`config.mk`:
```
export PLATFORM = ihp-sg13g2
export DESIGN_NAME = hex_scroll_ctrl
export DESIGN_NICKNAME = d
export VERILOG_FILES = /design/src/rtl/hex_scroll_pkg.sv /design/src/rtl/hex_scroll_ctrl_dec.sv /design/src/rtl/hex_scroll_ctrl.sv
export SDC_FILE = /design/constraint.sdc
export NUM_CORES = 1
export LEC_CHECK = 0
export BUFFER_PORTS_ARGS = -buffer_cell sg13g2_buf_2
export CAP_MARGIN = 30
export CORE_ASPECT_RATIO = 0.6
export CORE_MARGIN = 25
export CORE_UTILIZATION = 45
export CTS_BUF_LIST = sg13g2_buf_4 sg13g2_buf_8
export CTS_CLUSTER_SIZE = 5
export DETAILED_ROUTE_END_ITERATION = 12
export PLACE_DENSITY = 0.65
export SLEW_MARGIN = 20
export SYNTH_ARGS = -nofsm -noshare
export SYNTH_HDL_FRONTEND = slang
export SYNTH_SLANG_ARGS = --single-unit
```
`constraint.sdc`:
```
create_clock -name CLOCK_50 -period 2.7 [get_ports CLOCK_50]
set_clock_uncertainty 0.1 [all_clocks]
set_input_delay 0.54 -clock CLOCK_50 [delete_from_list [all_inputs] [get_ports CLOCK_50]]
set_output_delay 0.54 -clock CLOCK_50 [all_outputs]
set_load 0.03 [all_outputs]
```
`src/rtl/hex_scroll_pkg.sv`:
```
// Shared definitions for the rotating HEX display: glyph codes, FSM states
// and the four-entry message ROM.
package hex_scroll_pkg;

  // Number of seven-segment digits driven by the controller.
  localparam int unsigned NUM_DIGITS = 6;

  // Glyph codes held in the code register array.
  localparam logic [3:0] GLYPH_BLANK = 4'h0;
  localparam logic [3:0] GLYPH_ONE   = 4'h1;
  localparam logic [3:0] GLYPH_D     = 4'h2;
  localparam logic [3:0] GLYPH_E     = 4'h3;
  localparam logic [3:0] GLYPH_H     = 4'h4;
  localparam logic [3:0] GLYPH_L     = 4'h5;
  localparam logic [3:0] GLYPH_O     = 4'h6;
  localparam logic [3:0] GLYPH_C     = 4'h7;
  localparam logic [3:0] GLYPH_DASH  = 4'h8;

  // Active-low segment patterns, bit order {g,f,e,d,c,b,a}.
  localparam logic [6:0] SEG_OFF  = 7'h7F;
  localparam logic [6:0] SEG_ONE  = 7'h79;
  localparam logic [6:0] SEG_D    = 7'h21;
  localparam logic [6:0] SEG_E    = 7'h06;
  localparam logic [6:0] SEG_H    = 7'h09;
  localparam logic [6:0] SEG_L    = 7'h47;
  localparam logic [6:0] SEG_O    = 7'h40;
  localparam logic [6:0] SEG_C    = 7'h46;
  localparam logic [6:0] SEG_DASH = 7'h3F;

  // Sequencer states.
  typedef enum logic [1:0] {
    StLoad   = 2'd0,
    StRun    = 2'd1,
    StPaused = 2'd2
  } state_e;

  // Message ROM; pos 0 is the rightmost digit (HEX0), pos 5 the leftmost.
  function automatic logic [3:0] msg_rom(input logic [1:0] idx, input logic [2:0] pos);
    logic [23:0] w_msg;  // packed {c5,c4,c3,c2,c1,c0}
    logic [23:0] w_sh;
    unique case (idx)
      2'd0: w_msg = {GLYPH_BLANK, GLYPH_BLANK, GLYPH_BLANK, GLYPH_D, GLYPH_E, GLYPH_ONE};
      2'd1: w_msg = {GLYPH_H, GLYPH_E, GLYPH_L, GLYPH_L, GLYPH_O, GLYPH_BLANK};
      2'd2: w_msg = {GLYPH_C, GLYPH_O, GLYPH_D, GLYPH_E, GLYPH_BLANK, GLYPH_BLANK};
      default: w_msg = {GLYPH_D, GLYPH_E, GLYPH_D, GLYPH_E, GLYPH_D, GLYPH_E};
    endcase
    w_sh = w_msg >> {pos, 2'b00};
    if (pos > 3'd5) begin
      return GLYPH_BLANK;
    end
    return w_sh[3:0];
  endfunction

endpackage

```
`src/rtl/hex_scroll_ctrl_dec.sv`:
```
// Glyph code to active-low seven-segment decoder.
module hex_glyph_dec
  import hex_scroll_pkg::*;
(
  input  logic [3:0] i_code,
  output logic [6:0] o_seg
);

  // Pure lookup; any code outside the glyph set blanks the digit.
  always_comb begin
    o_seg = SEG_OFF;
    case (i_code)
      GLYPH_BLANK: o_seg = SEG_OFF;
      GLYPH_ONE:   o_seg = SEG_ONE;
      GLYPH_D:     o_seg = SEG_D;
      GLYPH_E:     o_seg = SEG_E;
      GLYPH_H:     o_seg = SEG_H;
      GLYPH_L:     o_seg = SEG_L;
      GLYPH_O:     o_seg = SEG_O;
      GLYPH_C:     o_seg = SEG_C;
      GLYPH_DASH:  o_seg = SEG_DASH;
      default:     o_seg = SEG_OFF;
    endcase
  end

endmodule

```
`src/rtl/hex_scroll_ctrl.sv`:
```
// Six-digit rotating HEX display sequencer: input synchronizers, tick counter,
// load/run/pause FSM and the rotating glyph code registers.
module hex_scroll_ctrl
  import hex_scroll_pkg::*;
#(
  parameter int unsigned BASE_TICKS = 12_500_000,
  parameter int unsigned CNT_W      = 27
) (
  input  logic       CLOCK_50,
  input  logic [1:0] KEY,
  input  logic [4:0] SW,
  output logic [6:0] HEX5,
  output logic [6:0] HEX4,
  output logic [6:0] HEX3,
  output logic [6:0] HEX2,
  output logic [6:0] HEX1,
  output logic [6:0] HEX0,
  output logic [9:0] LEDR
);

  logic             w_rst_n;
  logic [4:0]       r_sw_s1;
  logic [4:0]       r_sw_s2;
  logic             r_key_s1;
  logic             r_key_s2;
  logic             r_key_s3;
  logic [1:0]       r_spd_prev;
  logic [CNT_W-1:0] r_cnt;
  logic [CNT_W-1:0] w_cnt_last;
  logic [1:0]       r_msg_idx;
  logic [3:0]       r_codes [NUM_DIGITS];
  state_e           r_state;
  state_e           w_state_nxt;

  logic w_press;
  logic w_spd_chg;
  logic w_msg_chg;
  logic w_tick;
  logic w_load;
  logic w_run;
  logic w_paused;

  // KEY[0] is a direct synchronous reset; it is deliberately not synchronized.
  assign w_rst_n = KEY[0];

  // Two-flop synchronizers for the switches and the pause key, plus one extra
  // key stage for falling-edge detection.
  always_ff @(posedge CLOCK_50) begin
    if (!w_rst_n) begin
      r_sw_s1    <= '0;
      r_sw_s2    <= '0;
      r_key_s1   <= 1'b1;
      r_key_s2   <= 1'b1;
      r_key_s3   <= 1'b1;
      r_spd_prev <= '0;
    end else begin
      r_sw_s1    <= SW;
      r_sw_s2    <= r_sw_s1;
      r_key_s1   <= KEY[1];
      r_key_s2   <= r_key_s1;
      r_key_s3   <= r_key_s2;
      r_spd_prev <= r_sw_s2[1:0];
    end
  end

  assign w_press   = r_key_s3 & ~r_key_s2;
  assign w_spd_chg = (r_sw_s2[1:0] != r_spd_prev);
  assign w_msg_chg = (r_sw_s2[4:3] != r_msg_idx);

  // Terminal count for the currently selected speed.
  always_comb begin
    w_cnt_last = '0;
    unique case (r_sw_s2[1:0])
      2'b00: w_cnt_last = CNT_W'(4 * BASE_TICKS - 1);
      2'b01: w_cnt_last = CNT_W'(2 * BASE_TICKS - 1);
      2'b10: w_cnt_last = CNT_W'(BASE_TICKS - 1);
      default: w_cnt_last = CNT_W'(8 * BASE_TICKS - 1);
    endcase
  end

  // A tick only rotates when no higher-priority event claims the cycle.
  assign w_tick = w_run & ~w_msg_chg & ~w_press & ~w_spd_chg & (r_cnt == w_cnt_last);

  // FSM state register.
  always_ff @(posedge CLOCK_50) begin
    if (!w_rst_n) begin
      r_state <= StLoad;
    end else begin
      r_state <= w_state_nxt;
    end
  end

  // FSM next state: message change beats a press.
  always_comb begin
    w_state_nxt = r_state;
    unique case (r_state)
      StLoad: w_state_nxt = StRun;
      StRun: begin
        if (w_msg_chg) begin
          w_state_nxt = StLoad;
        end else if (w_press) begin
          w_state_nxt = StPaused;
        end
      end
      StPaused: begin
        if (w_msg_chg) begin
          w_state_nxt = StLoad;
        end else if (w_press) begin
          w_state_nxt = StRun;
        end
      end
      default: w_state_nxt = StLoad;
    endcase
  end

  // FSM state decode.
  always_comb begin
    w_load   = (r_state == StLoad);
    w_run    = (r_state == StRun);
    w_paused = (r_state == StPaused);
  end

  // Tick counter: held while paused or on a press, cleared on speed change.
  always_ff @(posedge CLOCK_50) begin
    if (!w_rst_n) begin
      r_cnt <= '0;
    end else if (w_load) begin
      r_cnt <= '0;
    end else if (w_msg_chg) begin
      r_cnt <= r_cnt;
    end else if (w_spd_chg) begin
      r_cnt <= '0;
    end else if (w_run && !w_press) begin
      r_cnt <= w_tick ? '0 : r_cnt + 1'b1;
    end
  end

  // Loaded message index, shown on LEDR[9:8].
  always_ff @(posedge CLOCK_50) begin
    if (!w_rst_n) begin
      r_msg_idx <= '0;
    end else if (w_load) begin
      r_msg_idx <= r_sw_s2[4:3];
    end
  end

  // Glyph code array: loaded from ROM, rotated as a pure permutation on tick.
  always_ff @(posedge CLOCK_50) begin
    if (!w_rst_n) begin
      for (int i = 0; i < NUM_DIGITS; i++) begin
        r_codes[i] <= GLYPH_BLANK;
      end
    end else if (w_load) begin
      for (int i = 0; i < NUM_DIGITS; i++) begin
        r_codes[i] <= msg_rom(r_sw_s2[4:3], 3'(i));
      end
    end else if (w_tick) begin
      for (int i = 0; i < NUM_DIGITS; i++) begin
        if (!r_sw_s2[2]) begin
          r_codes[i] <= r_codes[(i + NUM_DIGITS - 1) % NUM_DIGITS];
        end else begin
          r_codes[i] <= r_codes[(i + 1) % NUM_DIGITS];
        end
      end
    end
  end

  // Status LEDs.
  always_comb begin
    LEDR      = '0;
    LEDR[0]   = w_paused;
    LEDR[1]   = r_sw_s2[2];
    LEDR[9:8] = r_msg_idx;
  end

  hex_glyph_dec u_dec5 (.i_code(r_codes[5]), .o_seg(HEX5));
  hex_glyph_dec u_dec4 (.i_code(r_codes[4]), .o_seg(HEX4));
  hex_glyph_dec u_dec3 (.i_code(r_codes[3]), .o_seg(HEX3));
  hex_glyph_dec u_dec2 (.i_code(r_codes[2]), .o_seg(HEX2));
  hex_glyph_dec u_dec1 (.i_code(r_codes[1]), .o_seg(HEX1));
  hex_glyph_dec u_dec0 (.i_code(r_codes[0]), .o_seg(HEX0));

endmodule
```
* Yosys cells after proc, flatten, opt, wreduce, memory -nomap -nowiden
Memories as Yosys holds them, arrays and structs flattened.
Index checks and enable logic that the tools add are counted.
** Word-level totals
- Bits in registers :: 46
- Bits in latches :: 0
- Bits in writable memories :: 24
- ROM bits :: 672
- Input port bits :: 8
- Output and inout bits :: 52
- Logic and storage cells :: 109
- Memories :: 7
** Operators by class
- Add/subtract/negate cells :: 1
- Multiply operators :: 0
- Divide/modulo/power cells :: 0
- Order comparisons :: 0
- Equal/unequal tests :: 11
- Shifts and indexed selects :: 0
- Mux-type cells :: 44
- Bitwise logic cells :: 28
- Reduce and logical (&&, ||, !) cells :: 9
** Memories
- (name not given) :: depth 16, bits a word 7, rd ports 1, clocked after memory_dff 0, wr ports 0, RTL line hex_scroll_ctrl_dec.sv:12 : case (i_code)
- (name not given) :: depth 16, bits a word 7, rd ports 1, clocked after memory_dff 0, wr ports 0, RTL line hex_scroll_ctrl_dec.sv:12
- (name not given) :: depth 16, bits a word 7, rd ports 1, clocked after memory_dff 0, wr ports 0, RTL line hex_scroll_ctrl_dec.sv:12
- (name not given) :: depth 16, bits a word 7, rd ports 1, clocked after memory_dff 0, wr ports 0, RTL line hex_scroll_ctrl_dec.sv:12
- (name not given) :: depth 16, bits a word 7, rd ports 1, clocked after memory_dff 0, wr ports 0, RTL line hex_scroll_ctrl_dec.sv:12
- (name not given) :: depth 16, bits a word 7, rd ports 1, clocked after memory_dff 0, wr ports 0, RTL line hex_scroll_ctrl_dec.sv:12
- 1 more memories
** Operators by type and width (count)
- $mux 27 :: 3
- $pmux 27 s3 :: 1
- $mux 4 :: 18
- $pmux 23 s3 :: 1
- $mux 24 :: 2
- $add 27x1->27 const B :: 1
- $eq 27x27->1 :: 1
- $or 1x1->1 :: 18
- $mux 1 :: 14
- $mux 2 :: 4
- $eq 2x1->1 const B :: 3
- $eq 2x2->1 const B :: 3
- $logic_not 2->1 :: 3
- $ne 3x3->1 const B :: 2
- $pmux 2 s3 :: 1
- $and 1x1->1 :: 5
- $not 1->1 :: 5
- $ne 2x2->1 :: 2
- $reduce_and 2->1 :: 2
- $reduce_bool 2->1 :: 1
- $reduce_or 2->1 :: 1
- $logic_and 1x1->1 :: 1
- $logic_not 1->1 :: 1

* Depth between registers and ports, before layout
Gate-level depths: netlist of the first run.
- Depth after elaboration :: 12
- Gate-level depth with buffers :: 11
- Depth with buffers taken out :: 7

* By module
A second synthesis of the first run with hierarchy kept.
** Second synthesis, totals
- Cells, all modules :: 525
- Area, all modules :: 7946.8 sq um
** By module, submodules not included
- hex_scroll_ctrl :: times used 1, cells each 429, area each 6959.8 sq um, sequential area each 3429.2 sq um
- hex_glyph_dec (u_dec1 ...) :: times used 4, cells each 16, area each 168.7 sq um, sequential area each 0.0 sq um
- hex_glyph_dec (u_dec2) :: times used 1, cells each 16, area each 163.3 sq um, sequential area each 0.0 sq um
- hex_glyph_dec (u_dec0) :: times used 1, cells each 16, area each 148.7 sq um, sequential area each 0.0 sq um

* Least setup slack after synthesis of the first run
No wires, ideal clock.
- Path kind :: register -> register
- Start :: reg r_cnt[1]
- End :: reg r_cnt[17]
- Setup time :: 120 ps
- Arrival time :: 1300 ps
- Data required time :: 2480 ps
- Path slack :: 1180 ps
- Cell stages (with the launch flop) :: 10
- Buffers on the path :: 2
- Period minus slack after synthesis :: 1520 ps
- Cells stage by stage :: dfrbpq_1 > and4_2 > nand3_1 > buf_4 > nor3_2 > and4_1 > buf_8 > nand4_1 > xor2_1 > nor2_2
** On the way
- Cells in the longest elaborated chain, start to end :: 5
- Elaborated cells on any way between the ends :: 6
- Those cells by class :: 1 x add/sub; 1 x eq/ne; 3 x mux; 1 x bitwise
** RTL lines
- start, declared :: RTL line hex_scroll_ctrl.sv:28 : logic [CNT_W-1:0] r_cnt;
- start signal, assigned :: RTL line hex_scroll_ctrl.sv:130 : r_cnt <= r_cnt;
- start signal, assigned :: RTL line hex_scroll_ctrl.sv:134 : r_cnt <= w_tick ? '0 : r_cnt + 1'b1;
- parallel branches: the longest is 2 deep, another holds $add 27x1->27
- $mux 27 * :: RTL line hex_scroll_ctrl.sv:134
- $mux 27 * :: RTL line hex_scroll_ctrl.sv:133 : end else if (w_run && !w_press) begin
- $mux 27 * :: RTL line hex_scroll_ctrl.sv:131 : end else if (w_spd_chg) begin
Every way passes the cells marked *. The select of a mux whose other input is x is not followed.
A chain may end at the register's enable or synchronous reset.

==> impl_results.md, run 1 <==
- Status: finished, violations left
- Failing checks: fanout limit
- Slowest library cell on the worst path: dfrbpq_1
- Ant diodes: 0
- Post-synth top area share: 43.9%
- Worst EP arrival: 1.94 ns
- Crit. path cell count: 9
- Via density: 5.65
- Max Cap Viol: 0
- Sequential Area: 3430 sq um
- Worst-path clk slew: 0.03 ns
- Proportion of layout cells with a drive suffix above 1: 12.3%
- Net Sw Power: 0.465 mW
- Register area share after synthesis: 43.9%
- Worst slew pin tran: 0.327 ns
- Die area: 33500 sq um
- Flop2flop setup slack: 0.76 ns
- Net Sw Frac: 19.1%
- Buffers & Inverters on Critical Path: 2
- Final Hold Vio Count: 0
- Multi-input combinational cell area: 3690 sq um
- Drt first pass iters: 5
- GRT overflow: 0
- Unrepaired setup endpoints after global routing: false
- Grt Metal3 use: 12.8%
- DRT antenna net count: 0
- Launch point of the worst path: r_sw_s2[0]
- WL final: 15.2 mm
- Min Tclk post-route: 1.94 ns
- WL/cell: 23.3 um
- Vias: 3688
- First-pass GRT wire length: 24.3 mm
- H-tree levels: 4
- Initial Utilization: 46.9%
- Crit path top cell by count: buf_1
- Final period util: 71.7%
- Final instance area: 8910 sq um
- Clock share of power: 31.2%
- Pins over their fanout limit: 1
- CP endpoint kind: register
- Hold Path Class: reg -> reg
- Synth Area per Inst: 14.7 sq um
- Ys Warns: 2
- Worst skew pair latency: 0.23 ns
- DP HPWL: 12.3 mm
- Maximum clock frequency: 517 MHz
- Rel. slew slack: 86.9%
- Power Density: 274 nW/um^2
- CTS Buf Count: 17
- Top cells by area, synth: dfrbpq_1 (44%), o21ai_1 (6.8%), nor2_1 (6.0%)
- Post-synthesis instance total: 533
- Cell Count, Final, Fillers Out: 653
- Crit path capture: r_codes[0][20]
- Top Ports: 60
- CTS resizes: 0
- TritonCTS clock tree: built
- Pin count of the biggest net entering global routing: 17
- Well tap count: 0
- Crit path kind: reg -> reg
- Max Transition Viols Final: 0
- # hold bufs at CTS: 0
- Gr busiest metal: Metal3
- Netlist Area Pre-Place: 7820 sq um
- Clock Path Buffers: 2
- Worst r2r dst: r_codes[0][20]
- Area leader, netlist: dfrbpq_1
- Critical Path Max Stage Delay: 0.21 ns
- Final setup viols: 0
- Leakage power: 517 nW
- Area delta synth->final: 14.0%
- Initial antenna violation count: 0
- Die Y-Extent: 152 um
- Vias in the first global route: 3910
- Worst EP required: 2.70 ns
- Placed insts: 626
- Remaining DRCs: 0
- Gr usage total: 6.24%
- Setup_tns: 0 ns
- GRT Metal2 Usage: 11.9%
- Final layout net count: 653
- Fillers: 978
- Internal power: 1.97 mW
- Post-CTS setup buffers: 0
- Core Footprint: 16700 sq um
- Synth unique cells: 35
- Post-Place Cell Area: 8460 sq um
- Clock sinks: 70
- VDD IR max: 3.08 mV
- Crit path max-delay family: simple AND/OR/NAND/NOR gates
- CP Cell Sequence: buf_1, nand2_2, or4_1, a22oi_1, and3_1, nand4_1, buf_1, o21ai_1, mux2_1
- Drt first-iter violations: 304
- Worst-path fanout max: 8
- Startpoint Class: register
- Root Buffer: buf_8
- Final Util: 53.5%
- Reg2Reg Depth: 9
- GR Layer Usage Metal4: 0%
- Seq cells post-synth: 70
- IO buf count: 53
- Comb power frac: 9.3%
- Die width: 220 um
- Sequential share of power: 59.5%
- GPL Wtd Cong: 0.550
- Rows: 26
- Worst flop-to-flop path startpoint: r_sw_s2[0]
## layout by cell type, fill, tap and decap left out, types with 21 or more instances in the layout
cell,count
dfrbpq_1,70
tiehi,70
nor2_1,65
o21ai_1,59
buf_2,54
inv_1,34
nand2_1,33
nor2b_1,30
a21oi_1,28
buf_1,23
nand2b_1,21
and2_1,21
## flip-flops by register name, summed over array words and instances (netlist names)
register,count
r_key_s3,1
r_sw_s2,5
r_msg_idx,2
r_key_s2,1
r_cnt,27
r_key_s1,1
r_state,2
r_sw_s1,5
r_codes,24
r_spd_prev,2
## Yosys cell counts (all sizes together)
cell type   n
a21o        7
a21oi      30
a221oi      2
a22oi      15
and2       21
and3        8
and4        5
buf        58
dfrbpq     70
inv        24
mux2        7
nand2      34
nand2b     21
nand3      14
nand4      11
nor2       67
nor2b      30
nor3        9
nor4        2
o21ai      59
or2         4
or4         2
tiehi       1
tielo       1
xnor2      17
xor2       14
## kinds of logic after synthesis
| logic type | after synthesis | synth area share (%) |
|---|---|---|
| buffers and inverters | 82 | 8.73 |
| multiplexers | 7 | 1.63 |
| XOR/XNOR | 31 | 5.76 |
| flip-flops | 70 | 43.9 |
| AND/OR/NAND/NOR | 228 | 25.8 |
| other | 2 | 0.186 |
| AO/OA/AOI/OAI | 113 | 14.1 |
## metrics by stage
step,worst slack [ns],hold WS (ns),total power [mW]
2_1_floorplan,1.18,0.149,1.63
3_3_place_gp,0.837,0.152,1.69
3_5_place_dp,0.810,0.151,1.69
4_1_cts,0.794,0.160,2.45
5_1_grt,0.626,0.170,2.53
6_report,0.764,0.159,2.44
## layer usage
layer / vias up / wire length [um]
Metal1: 1961 / -
Metal2: 1646 / 6370
Metal3: 78 / 8580
Metal4: 3 / 285
Metal5: - / 8
## layout make-up
type | instances | share of cell area (%)
repair buffers | 77 | 7.37
clock inverters | 10 | 0.611
inverters | 24 | 1.47
tie cells | 76 | 6.19
flip-flops and latches | 70 | 38.5
clock buffers | 17 | 4.50
multi-input cells | 379 | 41.4
## worst min-delay path by stage
stage | cells past startpoint | from | to | slack (ns)
after global routing | 1 | r_sw_s1[3] | r_sw_s2[3] | 0.17
after global placement | 1 | r_sw_s1[0] | r_sw_s2[0] | 0.15
final | 1 | r_sw_s1[4] | r_sw_s2[4] | 0.16
after CTS | 1 | r_sw_s1[4] | r_sw_s2[4] | 0.16
after detailed placement | 1 | r_sw_s1[0] | r_sw_s2[0] | 0.15
after floorplan | 1 | r_sw_s1[0] | r_sw_s2[0] | 0.15
## power by group through the flow
stage          Combinational [mW]  Sequential [mW]  Clock, mW
2_1_floorplan               0.180             1.45          0
3_3_place_gp                0.224             1.46          0
4_1_cts                     0.228             1.45      0.775
3_5_place_dp                0.227             1.46          0
6_report                    0.228             1.45      0.761
5_1_grt                     0.252             1.45      0.821
## worst reg2reg max path: cells and delay by family, from the launching register on
family,cells,stage delay [ns]
DFF,1,0.21
buffers and inverters,2,0.39
muxes,1,0.14
AOI/OAI and AO/OA,2,0.32
and+or+nand+nor,4,0.66
Power figures use the tool's default switching activity.
==> run 2, diff against run 1 <==
--- a/config.mk
+++ b/config.mk
@@ -13,7 +13,7 @@
 export CTS_BUF_LIST = sg13g2_buf_4 sg13g2_buf_8
 export CTS_CLUSTER_SIZE = 5
 export DETAILED_ROUTE_END_ITERATION = 12
-export PLACE_DENSITY = 0.65
+export PLACE_DENSITY = 0.68
 export SLEW_MARGIN = 20
 export SYNTH_ARGS = -nofsm -noshare
 export SYNTH_HDL_FRONTEND = slang
==> constraint.sdc (replaced) <==
create_clock -name CLOCK_50 -period 1.69 [get_ports CLOCK_50]
set_clock_uncertainty 0.1 [all_clocks]
set_input_delay 0.338 -clock CLOCK_50 [delete_from_list [all_inputs] [get_ports CLOCK_50]]
set_output_delay 0.338 -clock CLOCK_50 [all_outputs]
set_load 0.03 [all_outputs]
==> run 2 against run 1 <==
Against the previous run: the run still ends with fanout limit unresolved; cell area increased by 1.6%; cell count increased by 2.1%; sequential power increased by 60%; sequential share of layout area decreased by 0.58 points; register-to-register slack got worse by 0.67 ns; utilization increased by 0.88 points; non-clock buffer count increased by 14; critical path type unchanged; critical endpoint is now r_codes[0][21].
==> impl_results.md, run 2 (synthesis gave the netlist of run 1 again) <==
- # hold bufs at CTS: 0 (unchanged)
- Final layout net count: 667 (+2.1%)
- Drt first-iter violations: 281 (-7.6%)
- Worst flop-to-flop path startpoint: r_sw_s2[0]
- Net Sw Frac: 19.3% (+0.22 points)
- Via density: 5.60 (-0.88%)
- Worst-path clk slew: 0.03 ns (about the same)
- Top Ports: 60 (unchanged)
- Sequential share of power: 59.3% (-0.2 points)
- Initial Utilization: 46.9% (unchanged)
- Status: finished, violations left
- Crit path kind: reg -> reg
- Remaining DRCs: 0 (unchanged)
- Gr usage total: 6.46% (+0.22 points)
- Largest Register: r_cnt
- Well tap count: 0 (unchanged)
- VDD IR max: 4.39 mV (+43%)
- Vias in the first global route: 3879 (-0.79%)
- Metal3 routed WL: 8.43 mm (-1.7%)
- Leakage power: 512 nW (-0.92%)
- Rel. slew slack: 88.1% (+1.2 points)
- Clock sinks: 70 (unchanged)
- Maximum clock frequency: 627 MHz (+21%)
- Worst slew pin tran: 0.297 ns (-0.0301 ns)
- Worst-path fanout max: 8 (unchanged)
- WL/cell: 23.5 um (+0.80%)
- Flop2flop setup slack: 0.09 ns (-0.67 ns)
- Final hold slack: 0.160 ns (+0.000877 ns)
- Hold Path Class: reg -> reg
- Initial antenna violation count: 0 (unchanged)
- Die area: 33500 sq um (unchanged)
- Die width: 220 um (unchanged)
- IO buf count: 53 (unchanged)
- Internal power: 3.16 mW (+60%)
- Startpoint Class: register
- Vias: 3734 (+1.2%)
- Worst EP arrival: 1.61 ns (-0.33 ns)
- WL final: 15.7 mm (+3.0%)
- Final Util: 54.4% (+0.88 points)
- GRT overflow: 0 (unchanged)
- Unrepaired setup endpoints after global routing: true
- Launch point of the worst path: r_sw_s2[0]
- Area delta synth->final: 15.9%
- DP HPWL: 12.5 mm (+1.5%)
- Post-Place Cell Area: 8550 sq um (+1.1%)
- Clock Path Buffers: 2 (unchanged)
- Pin count of the biggest net entering global routing: 17 (unchanged)
- Reg2Reg Depth: 10 (+1)
- First-pass GRT wire length: 24.9 mm (+2.7%)
- Drt first pass iters: 4 (-1)
- Largest register FFs: 27 (unchanged)
- Net Sw Power: 0.755 mW (+62%)
- Root Buffer: buf_8
- GPL Wtd Cong: 0.549 (-0.15%)
- Power Density: 432 nW/um^2 (+58%)
- Commonest non-fill, non-tap cell in the layout: tiehi
- Worst EP required: 1.70 ns (-1.00 ns)
- Pins over their fanout limit: 1 (unchanged)
- Rows: 26 (unchanged)
- Core Footprint: 16700 sq um (unchanged)
- Metal2 wire length: 6.98 mm (+9.6%)
- Clock share of power: 31.2% (about the same)
- Ant diodes: 0 (unchanged)
- Largest regs: r_cnt x27, r_codes x24
- Comb power frac: 9.6% (+0.3 points)
- Final period util: 94.4% (+23 points)
- Routed Metal4 length: 255 um (-11%)
- Worst skew pair latency: 0.23 ns (about the same)
- CP endpoint kind: register
- Proportion of layout cells with a drive suffix above 1: 14.4% (+2.1 points)
- Worst r2r dst: r_codes[0][21]
- Failing checks: fanout limit
- CTS Buf Count: 17 (unchanged)
- Final Hold Vio Count: 0 (unchanged)
- Commonest non-fill, non-tap cells in the layout: tiehi (70), dfrbpq_1 (68), nor2_1 (65)
- Fillers: 945 (-3.4%)
- Crit path capture: r_codes[0][21]
- H-tree levels: 4 (unchanged)
- Min Tclk post-route: 1.60 ns (-0.340 ns)
- TritonCTS clock tree: built
- Die Y-Extent: 152 um (unchanged)
- DRT antenna net count: 0 (unchanged)
- Max Cap Viol: 0 (unchanged)
- Final setup viols: 0 (unchanged)
- Final instance area: 9060 sq um (+1.6%)
- Max Transition Viols Final: 0 (unchanged)
run 2: changes by cell type in the layout (fill, tap and decap cells not counted), moves of 2 or more:
cell,delta
buf_1,+4
buf_2,+9
dfrbpq_2,+2
dfrbpq_1,-2
run 2: power groups by stage:
stage | combinational [mW] | clock (mW) | sequential (mW)
after floorplan | 0.287 | 0 | 2.32
after global placement | 0.363 | 0 | 2.34
after detailed placement | 0.370 | 0 | 2.34
after CTS | 0.371 | 1.25 | 2.32
after global routing | 0.413 | 1.32 | 2.32
final | 0.375 | 1.22 | 2.32
run 2: worst min-delay path by stage:
| stage | depth (start not counted) | slack, ns | end | from |
|---|---|---|---|---|
| after floorplan | 1 | 0.15 | r_sw_s2[0] | r_sw_s1[0] |
| after global placement | 1 | 0.15 | r_sw_s2[3] | r_sw_s1[3] |
| after detailed placement | 1 | 0.15 | r_sw_s2[3] | r_sw_s1[3] |
| after CTS | 2 | 0.14 | r_sw_s1[1] | SW[1] |
| after global routing | 2 | 0.14 | r_sw_s1[1] | SW[1] |
| final | 1 | 0.16 | r_sw_s2[3] | r_sw_s1[3] |
run 2: repair_timing:
action / in CTS / in global routing
resized for setup: 1 / 11
setup buffers: 0 / 3
endpoints found under the setup margin: 1 / 43
pin swaps: 0 / 2
run 2: cell type report:
cell class	count	area [sq um]	share of cell area [%]
multi-input cells	379	3710	40.9
flip-flops and latches	70	3430	37.9
repair buffers	91	782	8.63
tie cells	76	552	6.09
clock buffers	17	401	4.43
inverters	24	131	1.44
clock inverters	10	54.4	0.601
run 2: layer usage:
| layer | vias to the layer above | track usage (%) | share of wire (%) |
|---|---|---|---|
| Metal5 | - | 0 | 0.20 |
| Metal4 | 4 | 0 | 1.6 |
| Metal3 | 70 | 12.5 | 54 |
| Metal2 | 1665 | 13.3 | 44 |
| Metal1 | 1995 | - | - |
run 2: through the flow:
stage / setup slack, ns / cells / power, mW / setup TNS, ns
finish: 0.0939 / 667 / 3.91 / 0
floorplan: 0.170 / 607 / 2.60 / 0
global route: -0.00895 / 667 / 4.05 / -0.0239
CTS: 0.0337 / 664 / 3.94 / 0
detailed placement: 0.0104 / 637 / 2.71 / 0
global placement: 0.0854 / 637 / 2.70 / 0
run 2: critical path, cell delays in order (launching register included):
cell	delay, ns
dfrbpq_2	0.21
buf_2	0.11
nor3_1	0.13
nand4_1	0.13
nand3_1	0.09
and3_1	0.12
nand4_1	0.12
buf_2	0.14
buf_1	0.08
o21ai_1	0.11
mux2_1	0.12
==> run 3, diff against run 2 <==
--- a/config.mk
+++ b/config.mk
@@ -7,13 +7,15 @@
 export LEC_CHECK = 0
 export BUFFER_PORTS_ARGS = -buffer_cell sg13g2_buf_2
 export CAP_MARGIN = 30
+export CELL_PAD_IN_SITES_DETAIL_PLACEMENT = 1
+export CELL_PAD_IN_SITES_GLOBAL_PLACEMENT = 2
 export CORE_ASPECT_RATIO = 0.6
 export CORE_MARGIN = 25
-export CORE_UTILIZATION = 45
+export CORE_UTILIZATION = 35
 export CTS_BUF_LIST = sg13g2_buf_4 sg13g2_buf_8
 export CTS_CLUSTER_SIZE = 5
 export DETAILED_ROUTE_END_ITERATION = 12
-export PLACE_DENSITY = 0.68
+export PLACE_DENSITY_LB_ADDON = 0.1
 export SLEW_MARGIN = 20
 export SYNTH_ARGS = -nofsm -noshare
 export SYNTH_HDL_FRONTEND = slang
==> run 3 against run 2 <==
Against the previous run: the run still ends with fanout limit unresolved; die area increased by 20%; sequential power about the same; non-clock buffer count rose by 23; routed wire length up 16%; combinational power is 4% higher; register-to-register slack gained 0.02 ns; critical path depth unchanged; clock power hardly changed; maximum frequency increased by 1.1%; critical path type unchanged; largest cell class unchanged.
==> impl_results.md, run 3 (synthesis gave the netlist of run 1 again) <==
- Status: finished, violations left
- Failing checks: fanout limit
- VDD IR max: 4.24 mV (-3.5%)
- Ant diodes: 0 (unchanged)
- Pin count of the biggest net entering global routing: 17 (unchanged)
- Max Transition Viols Final: 0 (unchanged)
- Fillers: 1609 (+70%)
- Via density: 5.45 (-2.6%)
- Final hold slack: 0.160 ns (-0.000254 ns)
- DP HPWL: 14.9 mm (+19%)
- Vias: 3761 (+0.72%)
- Worst-path fanout max: 8 (unchanged)
- Power Density: 426 nW/um^2 (-1.3%)
- Clock sinks: 70 (unchanged)
- Final setup viols: 0 (unchanged)
- Worst slew pin tran: 0.327 ns (+0.0302 ns)
- Die area: 40300 sq um (+20%)
- Initial antenna violation count: 0 (unchanged)
- Slowest library cell on the worst path: dfrbpq_2
- Largest register FFs: 27 (unchanged)
- Proportion of layout cells with a drive suffix above 1: 14.6% (+0.24 points)
- Worst skew pair latency: 0.23 ns (about the same)
- WL/cell: 26.4 um (+12%)
- Gr usage total: 6.18% (-0.28 points)
- Placed insts: 657 (+3.1%)
- Maximum clock frequency: 634 MHz (+1.1%)
- Total power: 3.95 mW (+0.88%)
- Rows: 30 (+15%)
- First-pass GRT wire length: 28.5 mm (+14%)
- Metal2 wire length: 8.32 mm (+19%)
- Clock Path Buffers: 2 (unchanged)
- Critical Path Max Stage Delay: 0.21 ns (about the same)
- Largest regs: r_cnt x27, r_codes x24
- Unrepaired setup endpoints after global routing: true
- Final Hold Vio Count: 0 (unchanged)
- IO buf count: 53 (unchanged)
- Worst EP arrival: 1.57 ns (-0.04 ns)
- Post-Place Worst Slack: 0.0118 ns (+0.00139 ns)
- Max Cap Viol: 0 (unchanged)
- Reg2Reg Depth: 10 (unchanged)
- GPL Wtd Cong: 0.499 (-9.1%)
- Root Buffer: buf_8
- Post-Place Cell Area: 8710 sq um (+1.9%)
- Cell depth of the worst min-delay path: 1 (unchanged)
- Final layout net count: 690 (+3.4%)
- Worst-path clk slew: 0.03 ns (about the same)
- Buffers & Inverters on Critical Path: 4 (+1)
- Final period util: 93.4% (-1.1 points)
- Drt first-iter violations: 167 (-41%)
- Commonest non-fill, non-tap cell in the layout: tiehi
- Worst EP required: 1.68 ns (-0.02 ns)
- Crit path max-delay family: simple AND/OR/NAND/NOR gates
- Top Ports: 60 (unchanged)
- Well tap count: 0 (unchanged)
- Remaining DRCs: 0 (unchanged)
- GRT overflow: 0 (unchanged)
- Startpoint Class: register
- Initial Utilization: 35.8% (-11 points)
- Crit. path cell count: 10 (unchanged)
- CTS Buf Count: 17 (unchanged)
- Final instance area: 9260 sq um (+2.2%)
- Rel. slew slack: 86.9% (-1.2 points)
- CP Cell Sequence: buf_2, nor3_1, nand4_1, nand3_1, and3_1, nand4_1, buf_4, buf_2, buf_1, o21ai_1
- CP endpoint kind: register
- Commonest non-fill, non-tap cells in the layout: tiehi (70), dfrbpq_1 (66), nor2_1 (65)
- Min Tclk post-route: 1.58 ns (-0.0181 ns)
- Core Footprint: 21800 sq um (+31%)
- Vias in the first global route: 4157 (+7.2%)
- Largest Register: r_cnt
- Hold Path Class: reg -> reg
- Drt first pass iters: 4 (unchanged)
- Leakage power: 755 nW (+47%)
- Metal3 routed WL: 9.75 mm (+16%)
- WL final: 18.2 mm (+16%)
- # hold bufs at CTS: 0 (unchanged)
- Die width: 243 um (+10%)
- Final Worst Setup Slack: 0.112 ns (+0.0181 ns)
- H-tree levels: 4 (unchanged)
- Die Y-Extent: 166 um (+9.0%)
- Crit path kind: reg -> reg
- Cell Count, Final, Fillers Out: 690 (+3.4%)
- DRT antenna net count: 0 (unchanged)
- Routed Metal4 length: 141 um (-45%)
- Area delta synth->final: 18.5%
- Pins over their fanout limit: 1 (unchanged)
- TritonCTS clock tree: built
## run 3: area by class of cell
type	instances	area, sq um	share of cell area [%]
multi-input combinational	379	3710	40.0
sequential	70	3440	37.1
timing repair buffer	114	983	10.6
tie	76	552	5.95
clock buffer	17	401	4.33
inverter	24	131	1.41
clock inverter	10	54.4	0.588
## run 3: worst paths after layout
kind	start	endpoint	slack (ns)
min	r_sw_s1[2]	r_sw_s2[2]	0.16
min reg2reg	r_sw_s1[2]	r_sw_s2[2]	0.16
max reg2reg	r_sw_s2[0]	r_codes[0][16]	0.11
max	r_sw_s2[0]	r_codes[0][16]	0.11
## run 3: routing by layer
metal | GRT usage, % | part of all wire [%] | vias up
Metal4 | 0 | 0.77 | 2
Metal5 | 0 | 0.038 | -
Metal2 | 12.5 | 46 | 1695
Metal3 | 12.1 | 54 | 28
Metal1 | - | - | 2036
## run 3: per-stage QoR
step                      TNS, ns  util (%)
after global routing      -0.0745      42.4
after floorplan                 0         -
after CTS                       0      42.1
after global placement          0      39.9
final                           0      42.4
after detailed placement        0      39.9
## run 3: report_power, final
group	total, mW	switching, mW	internal (mW)
registers	2.32	0.0363	2.28
clock network	1.24	0.491	0.749
logic	0.389	0.255	0.135
total	3.95	0.782	3.17
## run 3: timing repair
| item | CTS | global route |
|---|---|---|
| endpoints found under the setup margin | 3 | 31 |
| gates resized for setup | 0 | 14 |
| pin swaps | 0 | 4 |
| setup buffers | 1 | 5 |
